$ cat config.mk
export PLATFORM = ihp-sg13g2
export DESIGN_NAME = accel_dma_cmd_engine
export DESIGN_NICKNAME = d
export VERILOG_FILES = /design/src/rtl/accel_dma_cmd_engine.sv
export SDC_FILE = /design/constraint.sdc
export NUM_CORES = 2
export LEC_CHECK = 0
export BUFFER_PORTS_ARGS = -buffer_cell sg13g2_buf_2
export CAP_MARGIN = 20
export CORE_ASPECT_RATIO = 0.9
export CORE_MARGIN = 20
export CORE_UTILIZATION = 32
export DETAILED_ROUTE_END_ITERATION = 16
export GPL_TIMING_DRIVEN = 0
export PLACE_DENSITY = 0.47
export RECOVER_POWER = 50
export SKIP_LAST_GASP = 1
export SYNTH_ARGS = -nofsm -noshare
export SYNTH_HDL_FRONTEND = slang
export SYNTH_SLANG_ARGS = --single-unit
$ cat constraint.sdc
create_clock -name clk -period 6 [get_ports clk]
set_input_delay 0 -clock clk [delete_from_list [all_inputs] [get_ports clk]]
set_output_delay 0 -clock clk [all_outputs]
set_load 0.01 [all_outputs]
$ cat src/rtl/accel_dma_cmd_engine.sv
// accel_dma_cmd_engine: paged per-channel command/status queues, round-robin onto one tagged AXIS
// command stream. Define ACCEL_DMA_CMD_IRQ_EN for the per-channel irq outputs and IRQ_MASK register.
module accel_dma_cmd_engine #(
    parameter int C_S_AXI_ADDR_WIDTH = 32,
    parameter int C_S_AXI_DATA_WIDTH = 32,
    parameter int C_NUM_CHANNELS     = 4,
    parameter int C_PAGEWIDTH        = 12,
    parameter int C_CMD_DEPTH        = 8,
    parameter int C_STS_DEPTH        = 8,
    localparam int CHW = $clog2(C_NUM_CHANNELS)
) (
    input  logic                          clk,
    input  logic                          aresetn,
    input  logic [C_S_AXI_ADDR_WIDTH-1:0] set_addr,
    input  logic [C_S_AXI_DATA_WIDTH-1:0] set_data,
    input  logic                          set_stb,
    input  logic [C_S_AXI_ADDR_WIDTH-1:0] get_addr,
    output logic [C_S_AXI_DATA_WIDTH-1:0] get_data,
    input  logic                          get_stb,
    output logic                          M_AXIS_CMD_TVALID,
    input  logic                          M_AXIS_CMD_TREADY,
    output logic [71:0]                   M_AXIS_CMD_TDATA,
    output logic [CHW-1:0]                M_AXIS_CMD_TDEST,
    input  logic                          S_AXIS_STS_TVALID,
    output logic                          S_AXIS_STS_TREADY,
    input  logic [7:0]                    S_AXIS_STS_TDATA,
    input  logic [CHW-1:0]                S_AXIS_STS_TDEST
`ifdef ACCEL_DMA_CMD_IRQ_EN
    ,
    output logic [C_NUM_CHANNELS-1:0]     irq
`endif
);
    // state | meaning
    // IDLE  | no command presented; picks first non-empty channel at/after rr_ptr
    // BUSY  | head of granted FIFO held on M_AXIS_CMD until accepted
    localparam int N   = C_NUM_CHANNELS;
    localparam int AW  = C_S_AXI_ADDR_WIDTH;
    localparam int PW  = C_PAGEWIDTH;
    localparam int CAW = $clog2(C_CMD_DEPTH);
    localparam int SAW = $clog2(C_STS_DEPTH);
    localparam logic [PW-1:0] OFS_ADDR   = PW'(8'h00);
    localparam logic [PW-1:0] OFS_CTRL   = PW'(8'h04);
    localparam logic [PW-1:0] OFS_STAT   = PW'(8'h08);
    localparam logic [PW-1:0] OFS_POP    = PW'(8'h0C);
    localparam logic [PW-1:0] OFS_ISSUED = PW'(8'h10);
    localparam logic [PW-1:0] OFS_DONE   = PW'(8'h14);
`ifdef ACCEL_DMA_CMD_IRQ_EN
    localparam logic [PW-1:0] OFS_MASK   = PW'(8'h18);
    logic [1:0] irq_mask [N];
    logic       wr_mask;
`endif

    typedef enum logic {ST_IDLE, ST_BUSY} state_t;
    state_t state, state_nxt;

    logic           running, load, cmd_hs, sts_hs, sts_stall, grant_vld;
    logic [8:0]     stall_tmr;
    logic [CHW-1:0] rr_ptr, grant, set_ch, get_ch;
    logic [AW-1:0]  set_page, get_page;
    logic [PW-1:0]  set_ofs, get_ofs;
    logic           set_hit, get_hit, wr_addr, wr_ctrl, wr_stat, rd_pop;
    logic [31:0]    addr_stage [N];
    logic [3:0]     tag_cnt [N];
    logic [31:0]    issued_cnt [N];
    logic [31:0]    done_cnt [N];
    logic [67:0]    cmd_mem [N][C_CMD_DEPTH];
    logic [7:0]     sts_mem [N][C_STS_DEPTH];
    logic [CAW:0]   cmd_wr [N], cmd_rd [N], cmd_cnt [N];
    logic [SAW:0]   sts_wr [N], sts_rd [N], sts_cnt [N];
    logic [N-1:0]   cmd_empty, cmd_full, sts_empty, sts_full;
    logic [N-1:0]   cmd_push, cmd_pop, sts_push, sts_pop, set_sel, cmd_ovf, sts_ovf;

    // Pages above the channel count must not alias onto real channels.
    assign set_page = set_addr >> PW;
    assign get_page = get_addr >> PW;
    assign set_ofs  = set_addr[PW-1:0];
    assign get_ofs  = get_addr[PW-1:0];
    assign set_ch   = set_addr[PW +: CHW];
    assign get_ch   = get_addr[PW +: CHW];
    assign set_hit  = set_stb && (set_page < AW'(N));
    assign get_hit  = get_page < AW'(N);
    assign wr_addr  = set_hit && (set_ofs == OFS_ADDR);
    assign wr_ctrl  = set_hit && (set_ofs == OFS_CTRL);
    assign wr_stat  = set_hit && (set_ofs == OFS_STAT);
    assign rd_pop   = get_stb && get_hit && (get_ofs == OFS_POP);
`ifdef ACCEL_DMA_CMD_IRQ_EN
    assign wr_mask  = set_hit && (set_ofs == OFS_MASK);
`endif

    assign S_AXIS_STS_TREADY = running && !sts_full[S_AXIS_STS_TDEST];
    assign sts_hs    = S_AXIS_STS_TVALID && S_AXIS_STS_TREADY;
    assign sts_stall = running && S_AXIS_STS_TVALID && sts_full[S_AXIS_STS_TDEST];
    assign cmd_hs    = M_AXIS_CMD_TVALID && M_AXIS_CMD_TREADY;

    always_comb begin
        for (int i = 0; i < N; i++) begin
            cmd_cnt[i]   = cmd_wr[i] - cmd_rd[i];
            sts_cnt[i]   = sts_wr[i] - sts_rd[i];
            cmd_empty[i] = cmd_cnt[i] == '0;
            cmd_full[i]  = cmd_cnt[i] == (CAW+1)'(C_CMD_DEPTH);
            sts_empty[i] = sts_cnt[i] == '0;
            sts_full[i]  = sts_cnt[i] == (SAW+1)'(C_STS_DEPTH);
            set_sel[i]   = set_ch == CHW'(i);
            cmd_pop[i]   = cmd_hs && (M_AXIS_CMD_TDEST == CHW'(i));
            // A full FIFO still takes the push when its head leaves in the same cycle.
            cmd_push[i]  = wr_ctrl && set_sel[i] && (!cmd_full[i] || cmd_pop[i]);
            sts_push[i]  = sts_hs && (S_AXIS_STS_TDEST == CHW'(i));
            sts_pop[i]   = rd_pop && (get_ch == CHW'(i)) && !sts_empty[i];
        end
    end

    // Descending scan so the lowest offset from rr_ptr wins.
    always_comb begin
        grant     = rr_ptr;
        grant_vld = 1'b0;
        for (int i = N - 1; i >= 0; i--) begin
            if (!cmd_empty[rr_ptr + CHW'(i)]) begin
                grant     = rr_ptr + CHW'(i);
                grant_vld = 1'b1;
            end
        end
    end

    always_ff @(posedge clk) begin
        if (!aresetn) state <= ST_IDLE;
        else          state <= state_nxt;
    end

    always_comb begin
        state_nxt = state;
        case (state)
            ST_IDLE: if (grant_vld) state_nxt = ST_BUSY;
            ST_BUSY: if (cmd_hs)    state_nxt = ST_IDLE;
            default: state_nxt = ST_IDLE;
        endcase
    end

    always_comb begin
        M_AXIS_CMD_TVALID = state == ST_BUSY;
        load              = (state == ST_IDLE) && grant_vld;
    end

    always_ff @(posedge clk) begin
        if (!aresetn) begin
            M_AXIS_CMD_TDATA <= '0;
            M_AXIS_CMD_TDEST <= '0;
            rr_ptr           <= '0;
        end else begin
            if (load) begin
                M_AXIS_CMD_TDATA <= {4'h0, cmd_mem[grant][cmd_rd[grant][CAW-1:0]]};
                M_AXIS_CMD_TDEST <= grant;
            end
            if (cmd_hs) rr_ptr <= M_AXIS_CMD_TDEST + CHW'(1);
        end
    end

    always_ff @(posedge clk) begin
        for (int i = 0; i < N; i++) begin
            if (cmd_push[i]) cmd_mem[i][cmd_wr[i][CAW-1:0]] <= {tag_cnt[i], addr_stage[i], set_data};
            if (sts_push[i]) sts_mem[i][sts_wr[i][SAW-1:0]] <= S_AXIS_STS_TDATA;
        end
    end

    // stall_tmr reaches zero on the 257th consecutive cycle of a blocked status byte.
    always_ff @(posedge clk) begin
        if (!aresetn) begin
            running   <= 1'b0;
            stall_tmr <= 9'd256;
            cmd_ovf   <= '0;
            sts_ovf   <= '0;
            for (int i = 0; i < N; i++) begin
                addr_stage[i] <= '0;
                tag_cnt[i]    <= '0;
                issued_cnt[i] <= '0;
                done_cnt[i]   <= '0;
                cmd_wr[i]     <= '0;
                cmd_rd[i]     <= '0;
                sts_wr[i]     <= '0;
                sts_rd[i]     <= '0;
            end
        end else begin
            running   <= 1'b1;
            stall_tmr <= !sts_stall ? 9'd256 : (stall_tmr == '0) ? '0 : stall_tmr - 9'd1;
            for (int i = 0; i < N; i++) begin
                if (wr_addr && set_sel[i]) addr_stage[i] <= set_data;
                if (wr_stat && set_sel[i]) begin
                    cmd_ovf[i] <= 1'b0;
                    sts_ovf[i] <= 1'b0;
                end
                if (wr_ctrl && set_sel[i] && !cmd_push[i]) cmd_ovf[i] <= 1'b1;
                if (sts_stall && stall_tmr == '0 && S_AXIS_STS_TDEST == CHW'(i)) sts_ovf[i] <= 1'b1;
                if (cmd_push[i]) begin
                    cmd_wr[i]  <= cmd_wr[i] + 1'b1;
                    tag_cnt[i] <= tag_cnt[i] + 1'b1;
                end
                if (cmd_pop[i]) begin
                    cmd_rd[i]     <= cmd_rd[i] + 1'b1;
                    issued_cnt[i] <= issued_cnt[i] + 1'b1;
                end
                if (sts_push[i]) begin
                    sts_wr[i]   <= sts_wr[i] + 1'b1;
                    done_cnt[i] <= done_cnt[i] + 1'b1;
                end
                if (sts_pop[i]) sts_rd[i] <= sts_rd[i] + 1'b1;
            end
        end
    end

`ifdef ACCEL_DMA_CMD_IRQ_EN
    always_ff @(posedge clk) begin
        if (!aresetn) begin
            irq <= '0;
            for (int i = 0; i < N; i++) irq_mask[i] <= '0;
        end else begin
            for (int i = 0; i < N; i++) begin
                if (wr_mask && set_sel[i]) irq_mask[i] <= set_data[1:0];
                irq[i] <= (irq_mask[i][0] && !sts_empty[i]) ||
                          (irq_mask[i][1] && (cmd_ovf[i] || sts_ovf[i]));
            end
        end
    end
`endif

    always_comb begin
        get_data = '0;
        if (get_hit) begin
            case (get_ofs)
                OFS_ADDR:   get_data = addr_stage[get_ch];
                OFS_STAT:   get_data = {cmd_ovf[get_ch], sts_ovf[get_ch], 6'b0, 8'(sts_cnt[get_ch]),
                                        8'b0, 8'(cmd_cnt[get_ch])};
                OFS_POP:    if (!sts_empty[get_ch])
                                get_data = {23'b0, 1'b1, sts_mem[get_ch][sts_rd[get_ch][SAW-1:0]]};
                OFS_ISSUED: get_data = issued_cnt[get_ch];
                OFS_DONE:   get_data = done_cnt[get_ch];
`ifdef ACCEL_DMA_CMD_IRQ_EN
                OFS_MASK:   get_data = {30'b0, irq_mask[get_ch]};
`endif
                default:    get_data = '0;
            endcase
        end
    end
endmodule

==> results.sh <==
export IMPL_rsz0062_at_grt="yes"
export IMPL_overflow=0
export IMPL_hold_viol=0
export IMPL_clockBufferDepth=4
export IMPL_clockPowerShare_pct=38.7
export IMPL_via_count=125600
export IMPL_critical_path_top_delay_family="buffers and inverters"
export IMPL_die_w_um=997.6
export IMPL_fillers=50280
export IMPL_io_pins=220
export IMPL_path_max_fanout=12
export IMPL_r2r_setup_slack_ns=-0.33
export IMPL_cts_setup_buffers=0
export IMPL_clkSlewWorstSetupHoldPaths_ns=0.03
export IMPL_violations="max-fanout violations, negative setup slack"
export IMPL_tap_cell_count=0
export IMPL_synthCells=12720
export IMPL_ys_seq_area_share_pct=55.41
export IMPL_p_switching_mw=7.447
export IMPL_post_route_min_period_ns=6.327
export IMPL_switching_share_pct=16.28
export IMPL_cts_sinks=2987
export IMPL_grt_pass1_wl_um=1621000
export IMPL_max_freq_ghz=0.1581
export IMPL_cp_num_buf_inv=16
export IMPL_placed_cell_area_um2=295900
export IMPL_worstReg2RegEnd="M_AXIS_CMD_TDATA[16]$_SDFFE_PN0P_"
export IMPL_seqCellArea_um2=146300
export IMPL_synthToLayoutAreaGrowth_pct=20.57
export IMPL_skew_ns=0.02704
export IMPL_final_nets=17630
export IMPL_rows=227
export IMPL_worstSetupPathType="flop to flop"
export IMPL_setup_violations_final=44
export IMPL_required_ns=6.42
export IMPL_design_area_um2=318400
export IMPL_holdPathEnd="cmd_mem[0][165]$_DFFE_PP_"
export IMPL_whs_path_depth=4
export IMPL_vdd_drop_max_uv=3326
export IMPL_r2r_cells=24
export IMPL_post_dp_hpwl_um=1088000
export IMPL_ys_ff_latch=2987
export IMPL_antenna_found_initial=123
export IMPL_grt_pass1_vias=115100
export IMPL_grt_max_degree=17
export IMPL_dr_pass1_iters=7
export IMPL_vias_per_cell=7.101
export IMPL_syn_area_per_cell_um2=20.76
export IMPL_cpMostUsedCell="buf_1"
export IMPL_drt_metal2_wl_um=486800
export IMPL_fin_ws_ns=-0.3266
export IMPL_worstHoldPathType="input pin to flop"
export IMPL_ys_flop_type="dfrbpq_1"
export IMPL_wl_per_cell_um=76.39
export IMPL_numPortBuffers=167
export IMPL_clockRootBuffer="buf_16"
export IMPL_p_leak_nw=33100
export IMPL_drtAntennaViolNets=0
export IMPL_metal4_length_um=142300
export IMPL_core_area_um2=821300
export IMPL_drc=0
export IMPL_sequentialPowerShare_pct=59.1
export IMPL_wirelength_um=1351000
export IMPL_critPathArrivalTime_ns=6.74
export IMPL_finalNonFillerCells=17680
export IMPL_initial_core_util_pct=32.16
export IMPL_synth_cell_area_um2=264100
export IMPL_relSlewSlack_pct=45.54
export IMPL_dp_worst_setup_slack_ns=-0.5931
export IMPL_drv_fanout=27
export IMPL_p_int_mw=38.26
export IMPL_power_density_nw_per_um2=143.7
export IMPL_r2r_start="cmd_rd[3][0]$_SDFFCE_PN0P_"
export IMPL_min_period_over_period_pct=105.4
export IMPL_dieArea_um2=899700
export IMPL_fin_hold_ws_ns=0.2055
export IMPL_status="complete, but fails checks"
export IMPL_htree_levels=6
export IMPL_placed_cells=16970
export IMPL_dr_wl_metal3_um=634300
export IMPL_report_final_slew_viol_count=0
export IMPL_cts_buffers=443
export IMPL_track_usage_pct=18.48
export IMPL_yosysWarnings=1
export IMPL_die_h_um=901.9
export IMPL_max_stage_delay_ns=0.77
export IMPL_drt_iter0_markers=16130
export IMPL_cp_start_kind="flop"
export IMPL_ys_types=35
export IMPL_power_frac_comb_pct=2.2
export IMPL_cp_cell_sequence="buf_1 > buf_1 > xnor2_1 > and4_1 > buf_1 > buf_4 > buf_1 > nand2_1 > buf_4 > o21ai_1 > buf_2 > nand2_1 > buf_4 > buf_1 > buf_8 > buf_4 > buf_1 > buf_2 > buf_1 > buf_2 > buf_1 > o21ai_1 > a221oi_1 > nor3_1"
export IMPL_cp_slowest_cell="buf_1"
export IMPL_min_delay_start="set_data[29]"
export IMPL_clk_latency_ns=0.57
export IMPL_drive_above_1_share_pct=5.808
export IMPL_drv_cap=0
export IMPL_place_gp_congestion=0.6325
export IMPL_worstMarginPinSlew_ns=1.365
export IMPL_end_kind="flop"
export IMPL_multiInputGateArea_um2=102100
export IMPL_cts_tree="built"
==> through the flow <==
step           power, mW  TNS (ns)  util [%]
6_report           45.74    -6.992     38.77
4_1_cts            45.38         0     38.73
3_5_place_dp       28.17    -6.961     36.03
5_1_grt            46.21  -0.03729     38.69
2_1_floorplan      27.78         0         -
3_3_place_gp       28.11         0     34.98
==> power groups by stage <==
stage                     clock network [mW]  registers [mW]  logic, mW
after floorplan                            0            27.2      0.537
after global placement                     0            27.3      0.853
after detailed placement                   0            27.3      0.918
after CTS                               17.4            27.0      0.956
after global routing                    18.1            27.0       1.07
final                                   17.7            27.0      0.998
==> state kept, by name (all words and copies together), names as in the netlist <==
register / flops
addr_stage: 128
cmd_rd: 16
cmd_ovf: 4
cmd_wr: 16
cmd_mem: 2176
M_AXIS_CMD_TVALID: 1
M_AXIS_CMD_TDATA: 68
sts_wr: 16
M_AXIS_CMD_TDEST: 2
done_cnt: 128
stall_tmr: 9
sts_mem: 256
rr_ptr: 2
sts_rd: 16
running: 1
tag_cnt: 16
sts_ovf: 4
issued_cnt: 128
==> final cells by class <==
cell class                      count  share of cell area [%]
Multi-Input combinational cell   7764                   32.06
Buffer                           1591                   4.121
Timing Repair Buffer             1361                   3.687
Clock buffer                      453                   6.453
Clock inverter                      4                0.007407
Tie cell                         2991                   6.817
Inverter                          378                  0.6461
Antenna cell                      151                  0.2581
Sequential cell                  2987                   45.95
==> Yosys cell counts (all sizes together), types with 258 or more instances <==
cell type	count	area, µm²
nor3	317	2890
nor2	697	5062
buf	1591	13520
nand2	914	6633
nand3	349	3166
inv	378	2058
a21oi	386	3502
mux2	2449	44430
a221oi	307	4456
o21ai	972	8818
dfrbpq	2987	146300
mux4	258	9830
==> timing repair <==
action,4_1_cts,5_1_grt
hold buffers,97,0
endpoints found under the setup margin,31,29
gates resized for setup,8,8
endpoints found under the hold margin,768,0
==> worst max-delay path by stage <==
stage                                                start                                end  slack, ns  cells past startpoint
after floorplan           M_AXIS_CMD_TDEST[0]$_SDFFE_PN0P_    issued_cnt[2][30]$_SDFFCE_PN0P_       3.55                     17
after detailed placement        cmd_rd[1][1]$_SDFFCE_PN0P_  M_AXIS_CMD_TDATA[49]$_SDFFE_PN0P_      -0.59                     26
final                           cmd_rd[3][0]$_SDFFCE_PN0P_  M_AXIS_CMD_TDATA[16]$_SDFFE_PN0P_      -0.33                     24
after global routing            cmd_rd[3][0]$_SDFFCE_PN0P_  M_AXIS_CMD_TDATA[58]$_SDFFE_PN0P_      -0.02                     25
after CTS                       cmd_rd[1][1]$_SDFFCE_PN0P_  M_AXIS_CMD_TDATA[25]$_SDFFE_PN0P_       0.04                     25
after global placement                        set_addr[21]          cmd_mem[2][236]$_DFFE_PP_       1.55                     13
==> metal layers <==
metal,part of all wire [%],vias to the layer above,track usage (%)
Metal5,6.4,-,3.775
Metal4,11,2022,4.461
Metal3,47,9358,32.40
Metal2,36,60470,33.23
Metal1,-,53700,-
==> cell families after synthesis <==
kind of cell | synth area share, %
AO/OA/AOI/OAI | 6.981
XOR/XNOR | 2.045
flip-flops | 55.41
AND/OR/NAND/NOR | 9.118
multiplexers | 20.55
other | 0.005496
buffers and inverters | 5.899
==> cell usage in the layout (no fill, tap or decap), types with 38 or more instances in the layout <==
cell and count:
dfrbpq_1 2987, tiehi 2987, mux2_1 2449, buf_1 2291, o21ai_1 972, nand2_1 914
nor2_1 696, buf_16 453, a21oi_1 386, buf_2 382, inv_1 381, nand3_1 349
nor3_1 316, a221oi_1 307, mux4_1 258, xnor2_1 204, xor2_1 168, antennanp 151
and2_1 136, buf_4 120, dlygate4sd3_1 97, nor4_1 93, nand4_1 93, a22oi_1 91
nand2b_1 89, buf_8 60, a21o_1 53, nor2b_1 49, and4_1 40, or2_1 38
==> worst register-to-register path: stages, from the launching register on <==
cell and delay, ns:
dfrbpq_1 0.17, buf_1 0.12, buf_1 0.51, xnor2_1 0.23, and4_1 0.15, buf_1 0.10, buf_4 0.10, buf_1 0.14
nand2_1 0.06, buf_4 0.11, o21ai_1 0.08, buf_2 0.15, nand2_1 0.07, buf_4 0.11, buf_1 0.36, buf_8 0.23
buf_4 0.15, buf_1 0.58, buf_2 0.33, buf_1 0.77, buf_2 0.35, buf_1 0.76, o21ai_1 0.18, a221oi_1 0.27
nor3_1 0.12
No activity file was read; power rests on OpenSTA's default activity.
